===== src/rtl/id_ex_stage.sv =====
// ID/EX pipeline register with EX/MEM and MEM/WB operand forwarding and load-use detection.
// Outputs follow capture by one cycle; stall holds, flush (dominant) loads a bubble, load_use asks ID to stall.
module id_ex_stage #(
  parameter int W = 32,
  parameter int CW = 3,
  parameter logic [CW-1:0] BUBBLE_CTRL = 3'd2
) (
  input  logic          clk,
  input  logic          rst_n,
  input  logic          stall,
  input  logic          flush,
  input  logic          in_valid,
  input  logic [W-1:0]  in_rs_val,
  input  logic [W-1:0]  in_rt_val,
  input  logic [W-1:0]  in_imm,
  input  logic [4:0]    in_rs_addr,
  input  logic [4:0]    in_rt_addr,
  input  logic [4:0]    in_rd_addr,
  input  logic [CW-1:0] in_alu_ctrl,
  input  logic          in_alusrc,
  input  logic          in_regwrite,
  input  logic          in_memread,
  input  logic          in_memwrite,
  input  logic          in_memtoreg,
  input  logic          exmem_regwrite,
  input  logic [4:0]    exmem_rd,
  input  logic [W-1:0]  exmem_res,
  input  logic          memwb_regwrite,
  input  logic [4:0]    memwb_rd,
  input  logic [W-1:0]  memwb_data,
  output logic [W-1:0]  Op1,
  output logic [W-1:0]  Op2,
  output logic [CW-1:0] ALUCtrl,
  output logic [W-1:0]  out_store_data,
  output logic          out_valid,
  output logic [4:0]    out_rd,
  output logic          out_regwrite,
  output logic          out_memread,
  output logic          out_memwrite,
  output logic          out_memtoreg,
  output logic          load_use
);

  typedef struct packed {
    logic          valid;
    logic [W-1:0]  rs_val;
    logic [W-1:0]  rt_val;
    logic [W-1:0]  imm;
    logic [4:0]    rs_addr;
    logic [4:0]    rt_addr;
    logic [4:0]    rd;
    logic [CW-1:0] alu_ctrl;
    logic          alusrc;
    logic          regwrite;
    logic          memread;
    logic          memwrite;
    logic          memtoreg;
  } idex_t;

  localparam idex_t BUBBLE = '{alu_ctrl: BUBBLE_CTRL, default: '0};

  idex_t idex_q, idex_d;
  idex_t cap;
  logic [W-1:0] fwd_a, fwd_b;
  logic ex_is_load;

  // Control bits of an invalid ID slot are dropped so no stray write or memory access escapes.
  always_comb begin
    cap          = BUBBLE;
    cap.valid    = in_valid;
    cap.rs_val   = in_rs_val;
    cap.rt_val   = in_rt_val;
    cap.imm      = in_imm;
    cap.rs_addr  = in_rs_addr;
    cap.rt_addr  = in_rt_addr;
    cap.rd       = in_rd_addr;
    cap.alu_ctrl = in_alu_ctrl;
    cap.alusrc   = in_alusrc;
    cap.regwrite = in_regwrite & in_valid;
    cap.memread  = in_memread & in_valid;
    cap.memwrite = in_memwrite & in_valid;
    cap.memtoreg = in_memtoreg & in_valid;
  end

  always_comb begin
    idex_d = idex_q;
    if (flush) begin
      idex_d = BUBBLE;
    end else if (!stall) begin
      idex_d = cap;
    end
  end

  always_ff @(posedge clk or negedge rst_n) begin
    if (!rst_n) begin
      idex_q <= BUBBLE;
    end else begin
      idex_q <= idex_d;
    end
  end

  // EX/MEM is checked first: it holds the younger producer.
  assign fwd_a = (exmem_regwrite && (exmem_rd != 5'd0) && (exmem_rd == idex_q.rs_addr)) ? exmem_res :
                 (memwb_regwrite && (memwb_rd != 5'd0) && (memwb_rd == idex_q.rs_addr)) ? memwb_data :
                 idex_q.rs_val;

  assign fwd_b = (exmem_regwrite && (exmem_rd != 5'd0) && (exmem_rd == idex_q.rt_addr)) ? exmem_res :
                 (memwb_regwrite && (memwb_rd != 5'd0) && (memwb_rd == idex_q.rt_addr)) ? memwb_data :
                 idex_q.rt_val;

  assign Op1            = fwd_a;
  assign Op2            = idex_q.alusrc ? idex_q.imm : fwd_b;
  assign out_store_data = fwd_b;
  assign ALUCtrl        = idex_q.alu_ctrl;
  assign out_valid      = idex_q.valid;
  assign out_rd         = idex_q.rd;
  assign out_regwrite   = idex_q.valid & idex_q.regwrite;
  assign out_memread    = idex_q.valid & idex_q.memread;
  assign out_memwrite   = idex_q.valid & idex_q.memwrite;
  assign out_memtoreg   = idex_q.valid & idex_q.memtoreg;

  // rt only matters to the consumer when it is a register operand or store data.
  assign ex_is_load = out_valid && out_memread && (idex_q.rd != 5'd0);
  assign load_use   = ex_is_load &&
                      ((idex_q.rd == in_rs_addr) ||
                       ((idex_q.rd == in_rt_addr) && (!in_alusrc || in_memwrite)));

endmodule


===== config.mk =====
export PLATFORM = asap7
export DESIGN_NAME = id_ex_stage
export DESIGN_NICKNAME = d
export VERILOG_FILES = /design/src/rtl/id_ex_stage.sv
export SDC_FILE = /design/constraint.sdc
export NUM_CORES = 1
export LEC_CHECK = 0
export BUFFER_PORTS_ARGS = -buffer_cell BUFx3_ASAP7_75t_R
export CAP_MARGIN = 20
export CORE_AREA = 2 2 23.1 23.3
export CORNER = BC
export CTS_CLUSTER_DIAMETER = 30
export DETAILED_ROUTE_END_ITERATION = 16
export DIE_AREA = 0 0 25.1 25.3
export GPL_TIMING_DRIVEN = 0
export PLACE_DENSITY_LB_ADDON = 0.12
export SYNTH_ARGS = -nofsm -noshare
export SYNTH_HDL_FRONTEND = slang
export SYNTH_SLANG_ARGS = --single-unit

===== constraint.sdc =====
# times in ps, capacitances in fF
create_clock -name clk -period 260 [get_ports clk]
set_input_delay 13 -clock clk [delete_from_list [all_inputs] [get_ports clk]]
set_output_delay 13 -clock clk [all_outputs]
set_load 0.5 [all_outputs]

==> flow_metrics.tcl, run 1 <==
set metrics [dict create \
    ys_ff_latch 120 \
    drt-pass1-iter-count 4 \
    overflow 0 \
    final_hold_viol_count 0 \
    min_path_type "in -> async" \
    drc 0 \
    cpMostUsedCell "BUFx3" \
    final_area_sq_um 213 \
    p_leak_nw 132 \
    die_h_microns 25.3 \
    yosysWarnings 1 \
    nets 2165 \
    cts_tree "done" \
    worstPathArrival_ps 285 \
    yosys-top-cells-count "NAND2x1, AOI21x1, DFFASRHQNx1, OA21x2, BUFx2" \
    seq_power_share_pct 24.6 \
    gp_congestion 0.588 \
    worstSetupStartpointType "flop" \
    critical_path.startpoint "idex_q[14]" \
    drive_gt1_share_pct 58.4 \
    fp.dieW_microns 25.1 \
    fin_crit_sh_pct 115 \
    cts_root_buffer "BUFx4" \
    regToRegStartpoint "out_valid" \
    yosysUniqueCellTypes 31 \
    placed_area_sq_um 169 \
    ios 310 \
    drtAntennaViolNets 0 \
    path_delay_family "compound AO/OA/AOI/OAI gates" \
    worstMarginPinSlew_ps 144 \
    rsz0062_at_grt "true" \
    die_area_sq_um 635 \
    cp_num_buf_inv 3 \
    core_area_sq_um 442 \
    clockBufferDepth 2 \
    grt_pass1_wl_microns 7830 \
    via_per_inst 6.38 \
    fin_crit_ps 298 \
    syn-cell-area_sq_um 131 \
    yosysMostFrequentCell "NAND2x1" \
    placement.io_buffers 307 \
    slew_violations 0 \
    clkTransAtPathRegs_ps 12 \
    synth_flop_cell "DFFASRHQNx1" \
    synth.top_cell.area_share_pct 34.6 \
    wl_microns 5590 \
    slowest_delay_ps 51 \
    max_slew_margin_pct 55.0 \
    netSwitchingFraction_pct 34.0 \
    hold_slack_ps 1.13 \
    ir_worst_vdd_v 0.00509 \
    power_frac_clock_pct 37.9 \
    drt_iter0_drc 281 \
    htree_num_levels 4 \
    critical_path_class "reg -> out" \
    cts_sinks 120 \
    via_count 13600 \
    crit_chain "BUFx3, AOI22x1, AND4x2, NAND2x2, BUFx3, AO221x1, AO21x1, BUFx3" \
    async_flop_share_pct 100 \
    required_ps 247 \
    skew_ps 0 \
    placedCellCount 1598 \
    finalSetupViolations 96 \
    post_drt_wl_per_cell_microns 2.62 \
    yosys.area.top_type "DFFASRHQNx1" \
    p_int_mw 1.41 \
    fillers 2566 \
    grt_pass1_vias 12200 \
    grt.total_usage_pct 10.3 \
    r2r_slack_ps 130 \
    switchingPower_mw 0.725 \
    area_growth_pct 62.2 \
    synthCells 1014 \
    cp_max_fo 10 \
    violations "setup timing" \
    rows 78 \
    synth_area_leaders "DFFASRHQNx1, AOI21x1, NAND2x1" \
    finalSetupTns_ps -3009 \
    n_antenna_cell 0 \
    numCtsBuffers 17 \
    synth_seq_area_share_pct 34.6 \
    slowest_stage "DFFASRHQNx1" \
    p_comb_share_pct 37.5 \
    power_density_mw_per_mm2 10000 \
    hpwl_microns 4410 \
    total_power_mw 2.14 \
    fmax_mhz 3360 \
    worstSkewPairLatency_ps 66 \
    critPathCaptureType "output pin" \
    worst_slack_ps -37.9 \
    status "finished with violations" \
    grt_max_degree 52 \
    cap_violations 0 \
    initial_core_util_pct 29.7 \
    final_cells 2134 \
    avgSynthCellArea_sq_um 0.129 \
]
[cells by family after synthesis]
family,synth area share [%]
xor+xnor,3.10
buf+inv,7.78
compound gates,28.2
simple gates,26.3
flops,34.6
other cells,0.0333
[flip-flops by register name, indices dropped and copies added (netlist names)]
register,count
out_valid,1
idex_q,111
ALUCtrl,3
out_rd,5
[stage by stage]
stage | setup slack [ps] | util [%]
6_report | -37.9 | 48.1
3_5_place_dp | 18.0 | 38.1
3_3_place_gp | 20.1 | 38.0
5_1_grt | -50.1 | 48.1
2_1_floorplan | 57.6 | -
4_1_cts | -40.9 | 45.4
[metal layers]
metal | wire length (microns) | GRT usage (%) | up-vias
M7 | 0 | 0 | -
M6 | 0 | 0 | 0
M5 | 326 | 4.18 | 0
M4 | 675 | 5.67 | 181
M3 | 2530 | 19.5 | 806
M2 | 2060 | 21.3 | 7409
M1 | - | - | 5218
[power by group through the flow]
stage / sequential (mW) / combinational [mW] / clock, mW
after floorplan: 0.530 / 0.358 / 0
after global placement: 0.536 / 0.621 / 0
after detailed placement: 0.535 / 0.627 / 0
after CTS: 0.525 / 0.749 / 0.818
after global routing: 0.527 / 0.836 / 0.844
final: 0.525 / 0.801 / 0.809
[area by class of cell]
cell class              instances  area [sq um]  share of cell area [%]
repair buffers                814          65.2                    30.6
well taps                     156          4.55                    2.14
clock buffers                  20          4.01                    1.88
flip-flops and latches        120          45.5                    21.4
plain buffers                 102          9.61                    4.51
tie cells                     120          5.25                    2.46
inverters                      48          2.10                   0.986
multi-input cells             742          75.7                    35.6
clock inverters                12          1.08                   0.507
[cells in the final DEF, fill, tap and decap left out, types with 2 or more instances in the layout]
cell type	count
AND2x2	16
AND3x1	2
AND4x1	32
AO21x1	65
AO221x1	33
AOI21x1	146
BUFx10	16
BUFx12	2
BUFx12f	3
BUFx16f	2
BUFx2	556
BUFx3	322
BUFx4f	5
BUFx6f	28
DFFASRHQNx1	120
INVx1	48
INVx3	3
INVx4	4
INVx5	5
NAND2x1	155
NAND2x2	2
NOR2x1	42
NOR2x2	2
OA21x2	87
OR2x2	75
OR3x1	45
OR5x1	5
TIEHIx1	120
XNOR2x1	4
XNOR2x2	13
XOR2x2	8
[worst register-to-register path: cells and delay by family (launching register included)]
kind | cells | stage delay [ps]
buffers and inverters | 3 | 52
flip-flops | 1 | 38
AO/OA/AOI/OAI | 1 | 14
AND/OR/NAND/NOR | 2 | 14
[timing repair]
action	4_1_cts	5_1_grt
setup buffers	8	5
gates resized for setup	64	14
hold endpoints to repair	180	47
endpoints found under the setup margin	96	96
hold buffers	333	152
cloned	6	1
pin swaps	42	13
[worst paths after layout]
kind | endpoint | cells past startpoint
min in group clk | idex_q[17] | 5
worst max register to register | out_valid | 6
worst min register to register | ALUCtrl[1] | 3
worst max-delay path | Op2[8] | 8
worst min-delay path | idex_q[33] | 5
max in group asynchronous | idex_q[109] | 6
Power figures use the tool's default switching activity.
==> run 2: changes to the inputs <==
--- a/config.mk
+++ b/config.mk
@@ -14,6 +14,7 @@
 export DIE_AREA = 0 0 25.1 25.3
 export GPL_TIMING_DRIVEN = 0
 export PLACE_DENSITY_LB_ADDON = 0.12
+export RECOVER_POWER = 25
 export SYNTH_ARGS = -nofsm -noshare
 export SYNTH_HDL_FRONTEND = slang
 export SYNTH_SLANG_ARGS = --single-unit
==> run 2 against run 1 <==
The flow still finishes with violations (setup timing). Global-route usage did not move. Final cell count did not move. Highest routed layer unchanged. Combinational power fell by 0.5%.
==> flow_metrics.tcl, run 2 (synthesis gave the netlist of run 1 again) <==
set metrics [dict create \
    status "finished with violations" \
    violations "setup timing" \
    ios 310 \
    die_h_microns 25.3 \
    grt_max_degree 52 \
    min_path_type "in -> async" \
    switchingPower_mw 0.724 \
    place_ws_ps 18.0 \
    ff2ff_path_depth 6 \
    nets 2165 \
    p_leak_nw 131 \
    ir_worst_vdd_v 0.00486 \
    skew_ps 0 \
    cp_max_fo 10 \
    slew_violations 0 \
    top_register "idex_q" \
    slowest_delay_ps 51 \
    worstSetupStartpointType "flop" \
    cts_root_buffer "BUFx4" \
    worst_slack_ps -37.8 \
    critical_path_class "reg -> out" \
    numCtsBuffers 17 \
    n_antenna_cell 0 \
    initial_core_util_pct 29.7 \
    cap_violations 0 \
    final_cell_mix "BUFx2, BUFx3, NAND2x1" \
    post_drt_wl_per_cell_microns 2.62 \
    overflow 0 \
    clkTransAtPathRegs_ps 12 \
    mostFrequentLayoutCell "BUFx2" \
    placed_area_sq_um 169 \
    required_ps 247 \
    via_count 13600 \
    cts_sinks 120 \
    worstMarginPinSlew_ps 209 \
    seq_power_share_pct 24.6 \
    slowest_stage "DFFASRHQNx1" \
    p_int_mw 1.41 \
    critical_path.startpoint "idex_q[14]" \
    p_comb_share_pct 37.4 \
    area_growth_pct 61.8 \
    clockBufferDepth 2 \
    wl_m4_microns 673 \
    drt-m2-wl_microns 2060 \
    cts_tree "done" \
    fmax_mhz 3360 \
    wl_m3_microns 2530 \
    via_per_inst 6.39 \
    htree_num_levels 4 \
    core_area_sq_um 442 \
    grt_pass1_wl_microns 7830 \
    power_density_mw_per_mm2 10000 \
    rsz0062_at_grt "true" \
    fp.dieW_microns 25.1 \
    critPathCaptureType "output pin" \
    final_area_sq_um 212 \
    worstSkewPairLatency_ps 66 \
    gp_congestion 0.588 \
    cpMostUsedCell "BUFx3" \
    netSwitchingFraction_pct 34.0 \
    die_area_sq_um 635 \
    finalSetupTns_ps -3021 \
    drt-pass1-iter-count 4 \
    fin_crit_ps 298 \
    reg2reg_to "out_valid" \
    rows 78 \
    regToRegStartpoint "out_valid" \
    grt_pass1_vias 12200 \
    worstPathArrival_ps 285 \
    grt.total_usage_pct 10.3 \
    hold_slack_ps 2.21 \
    hpwl_microns 4410 \
    drtAntennaViolNets 0 \
    max_slew_margin_pct 34.8 \
    crit_chain "BUFx3, AOI22x1, AND4x2, NAND2x2, BUFx3, AO221x1, AO21x1, BUFx3" \
    fillers 2570 \
    final_hold_viol_count 0 \
    largest_reg_flops 111 \
    post-route-util_pct 48.0 \
    finalSetupViolations 96 \
    r2r_slack_ps 130 \
    power_frac_clock_pct 38.0 \
    drc 0 \
    drt_iter0_drc 276 \
    placement.io_buffers 307 \
    fin_crit_sh_pct 115 \
    drive_gt1_share_pct 58.4 \
    wl_microns 5590 \
]
==> run 2: cell count changes in the layout (fill, tap and decap cells not counted) <==
cell / previous run / this run
BUFx2: 556 / 559
BUFx3: 322 / 321
BUFx16f: 2 / 0
==> run 2: metrics by stage <==
| step | std cells | power [mW] |
|---|---|---|
| 2_1_floorplan | 1133 | 0.887 |
| 3_3_place_gp | 1596 | 1.16 |
| 3_5_place_dp | 1598 | 1.16 |
| 4_1_cts | 1977 | 2.09 |
| 5_1_grt | 2134 | 2.20 |
| 6_report | 2134 | 2.13 |
==> run 2: critical path: cells and delay by family (launching register included) <==
| kind | cells | cell delay (ps) |
|---|---|---|
| AO/OA/AOI/OAI | 3 | 57 |
| buffers and inverters | 3 | 54 |
| flip-flops | 1 | 51 |
| AND/OR/NAND/NOR | 2 | 50 |
==> run 2: repair_timing <==
action	4_1_cts	5_1_grt
setup buffers	8	5
hold buffers	333	152
resized for setup	64	14
endpoints found under the hold margin	180	47
cloned	6	1
pin swaps	42	13
setup endpoints to repair	96	96
==> run 2: cell type report <==
| class | count | area [sq um] | share of cell area, % |
|---|---|---|---|
| Clock inverter | 12 | 1.08 | 0.508 |
| Inverter | 48 | 2.10 | 0.988 |
| Tie cell | 120 | 5.25 | 2.47 |
| Tap cell | 156 | 4.55 | 2.14 |
| Multi-Input combinational cell | 742 | 75.7 | 35.6 |
| Sequential cell | 120 | 45.5 | 21.4 |
| Clock buffer | 20 | 4.01 | 1.89 |
| Buffer | 102 | 9.61 | 4.52 |
| Timing Repair Buffer | 814 | 64.7 | 30.4 |
==> run 2: power by group through the flow <==
stage               registers (mW)  logic, mW  clock network, mW
floorplan                    0.530      0.358                  0
global placement             0.536      0.621                  0
detailed placement           0.535      0.627                  0
CTS                          0.525      0.749              0.818
global route                 0.527      0.832              0.844
finish                       0.525      0.797              0.809
==> run 2: worst max-delay path by stage <==
| stage | depth (start not counted) | endpoint | slack, ps |
|---|---|---|---|
| after detailed placement | 8 | out_store_data[14] | 18 |
| after global routing | 8 | Op2[26] | -50 |
| after CTS | 8 | Op2[12] | -41 |
| final | 8 | Op2[8] | -38 |
| after floorplan | 7 | out_store_data[10] | 58 |
| after global placement | 8 | out_store_data[14] | 20 |
==> run 2: layer usage <==
layer  track usage, %  vias up  share of wire (%)
M7                  0        -                  0
M6                  0        0                  0
M5               4.18        0                5.8
M4               5.67      180                 12
M3               19.5      830                 45
M2               21.3     7411                 37
M1                  -     5219                  -
==> run 3: changes to the inputs <==
--- a/config.mk
+++ b/config.mk
@@ -7,11 +7,12 @@
 export LEC_CHECK = 0
 export BUFFER_PORTS_ARGS = -buffer_cell BUFx3_ASAP7_75t_R
 export CAP_MARGIN = 20
-export CORE_AREA = 2 2 23.1 23.3
+export CORE_AREA = 1 1 22.1 22.3
 export CORNER = BC
 export CTS_CLUSTER_DIAMETER = 30
 export DETAILED_ROUTE_END_ITERATION = 16
-export DIE_AREA = 0 0 25.1 25.3
+export DIE_AREA = 0 0 23.1 23.3
+export GPL_ROUTABILITY_DRIVEN = 1
 export GPL_TIMING_DRIVEN = 0
 export PLACE_DENSITY_LB_ADDON = 0.12
 export RECOVER_POWER = 25
==> constraint.sdc (replaced) <==
# times in ps, capacitances in fF
create_clock -name clk -period 320 [get_ports clk]
set_input_delay 16 -clock clk [delete_from_list [all_inputs] [get_ports clk]]
set_output_delay 16 -clock clk [all_outputs]
set_load 0.5 [all_outputs]
==> run 3 against run 2 <==
Utilization decreased by 1.4 points. Wire length decreased by 9.0%. Clock skew unchanged. Sequential share of layout area increased by 0.57 points. Critical path type unchanged. Clock power decreased by 20%. Design area decreased by 2.6%. Via count decreased by 3.2%. Sequential power decreased by 19%. Combinational power decreased by 22%. The flow now finishes without violations. Count of clock-buffer cells in the layout increased by 5. Hold slack improved by 0.85 ps.
==> flow_metrics.tcl, run 3 (synthesis gave the netlist of run 1 again) <==
set metrics [dict create \
    rsz0062_at_grt "false" \
    hpwl_microns 4050 \
    post-cts-setup-buffers 0 \
    ios 310 \
    drtAntennaViolNets 0 \
    skew_ps 0 \
    critPathCaptureType "output pin" \
    fillers 2582 \
    overflow 0 \
    critical_path_class "reg -> out" \
    grt_max_degree 55 \
    area_growth_pct 57.6 \
    via_count 13200 \
    final_area_sq_um 207 \
    power_frac_clock_pct 38.1 \
    drt_iter0_drc 232 \
    numCtsBuffers 17 \
    slowest_delay_ps 54 \
    drt-m2-wl_microns 1870 \
    placed_area_sq_um 169 \
    mostFrequentLayoutCell "BUFx2" \
    finalSetupTns_ps 0 \
    fmax_mhz 3260 \
    grt_pass1_wl_microns 7190 \
    finalSetupViolations 0 \
    clkTransAtPathRegs_ps 12 \
    slew_violations 0 \
    worstMarginPinSlew_ps 212 \
    drc 0 \
    cts_root_buffer "BUFx4" \
    p_int_mw 1.15 \
    p_leak_nw 123 \
    slowest_stage "DFFASRHQNx1" \
    final_hold_viol_count 0 \
    grt.total_usage_pct 11.2 \
    gp_congestion 0.581 \
    n_antenna_cell 0 \
    via_per_inst 6.32 \
    wl_m4_microns 537 \
    initial_core_util_pct 29.6 \
    fin_crit_sh_pct 96.0 \
    die_h_microns 23.3 \
    placement.io_buffers 307 \
    cap_violations 0 \
    cp_max_fo 10 \
    drt-pass1-iter-count 4 \
    total_power_mw 1.70 \
    max_slew_margin_pct 33.9 \
    post_drt_wl_per_cell_microns 2.43 \
    power_density_mw_per_mm2 8220 \
    cp_num_buf_inv 3 \
    worstSetupStartpointType "flop" \
    cts_tree "done" \
    wl_microns 5080 \
    required_ps 304 \
    netSwitchingFraction_pct 32.1 \
    switchingPower_mw 0.546 \
    crit_chain "XNOR2x1, OR5x1, BUFx3, NOR2x2, BUFx3, AO221x1, OA21x2, BUFx3" \
    largest_reg_flops 111 \
    ir_worst_vdd_v 0.00363 \
    cpMostUsedCell "BUFx3" \
    clockBufferDepth 2 \
    drive_gt1_share_pct 57.5 \
    seq_power_share_pct 25.1 \
    top_register "idex_q" \
    grt_pass1_vias 12300 \
    path_delay_family "flip-flops" \
    final_cell_mix "BUFx2, BUFx3, NAND2x1" \
    core_area_sq_um 444 \
    fp.dieW_microns 23.1 \
    worstSkewPairLatency_ps 64 \
    htree_num_levels 4 \
    min_path_type "in -> reg" \
    p_comb_share_pct 36.8 \
    fin_crit_ps 307 \
    wl_m3_microns 2500 \
    post-route-util_pct 46.7 \
    status "completed" \
    nets 2124 \
    die_area_sq_um 538 \
    rows 78 \
    worstPathArrival_ps 291 \
    cts_sinks 120 \
]
[run 3: cell types whose count changed in the layout (fill, tap and decap cells not counted), moves of 3 or more]
cell,delta
BUFx12f,-3
BUFx2,-5
BUFx3,-3
BUFx4f,-5
BUFx6f,-22
INVx5,-4
[run 3: layout make-up]
type / count / area [sq um] / share of cell area, %
Buffer: 103 / 8.12 / 3.92
Clock buffer: 25 / 4.58 / 2.21
Clock inverter: 5 / 0.437 / 0.211
Inverter: 48 / 2.10 / 1.01
Multi-Input combinational cell: 742 / 75.7 / 36.6
Sequential cell: 120 / 45.5 / 22.0
Tap cell: 156 / 4.55 / 2.20
Tie cell: 120 / 5.25 / 2.54
Timing Repair Buffer: 772 / 60.7 / 29.4
[run 3: layer usage]
| metal | global-route usage (%) | vias up | share of wire, % |
|---|---|---|---|
| M6 | 0 | 0 | 0 |
| M1 | - | 5134 | - |
| M5 | 2.65 | 0 | 3.4 |
| M4 | 4.95 | 168 | 11 |
| M3 | 23.1 | 747 | 49 |
| M7 | 0 | - | 0 |
| M2 | 24.0 | 7157 | 37 |
[run 3: worst min-delay path, stage by stage]
cell and delay, ps:
BUFx2 10, BUFx3 11, BUFx2 13, NAND2x1 8
BUFx2 14, AOI21x1 6
[run 3: what timing repair did]
item                                    CTS  global route
endpoints found under the setup margin    1            21
hold endpoints to repair                239            48
hold buffers                            328           135
pin swaps                                 0             0
gates cloned                              0             0
gates resized for setup                   1             2
[run 3: stage by stage]
stage / hold WS (ps) / worst slack [ps] / cells
3_5_place_dp: 19.9 / 71.6 / 1598
6_report: 3.06 / 13.0 / 2091
2_1_floorplan: -9.79 / 115 / 1133
3_3_place_gp: 32.0 / 70.4 / 1596
4_1_cts: -35.9 / 5.27 / 1956
5_1_grt: -0.262 / 3.90 / 2091
[run 3: worst paths after layout]
check,end,cells past startpoint,startpoint,slack [ps]
worst max-delay path,out_store_data[14],8,idex_q[14],13
worst min-delay path,idex_q[89],6,in_rs_val[2],3
worst max register to register,out_valid,6,out_valid,191
worst min register to register,idex_q[84],3,idex_q[84],53
max in group asynchronous,ALUCtrl[1],6,rst_n,152
min in group asynchronous,idex_q[98],5,rst_n,3
[run 3: power groups by stage]
stage | clock network [mW] | logic (mW) | registers [mW]
3_5_place_dp | 0 | 0.506 | 0.434
4_1_cts | 0.654 | 0.594 | 0.427
3_3_place_gp | 0 | 0.502 | 0.435
2_1_floorplan | 0 | 0.290 | 0.431
5_1_grt | 0.675 | 0.653 | 0.429
6_report | 0.648 | 0.625 | 0.427
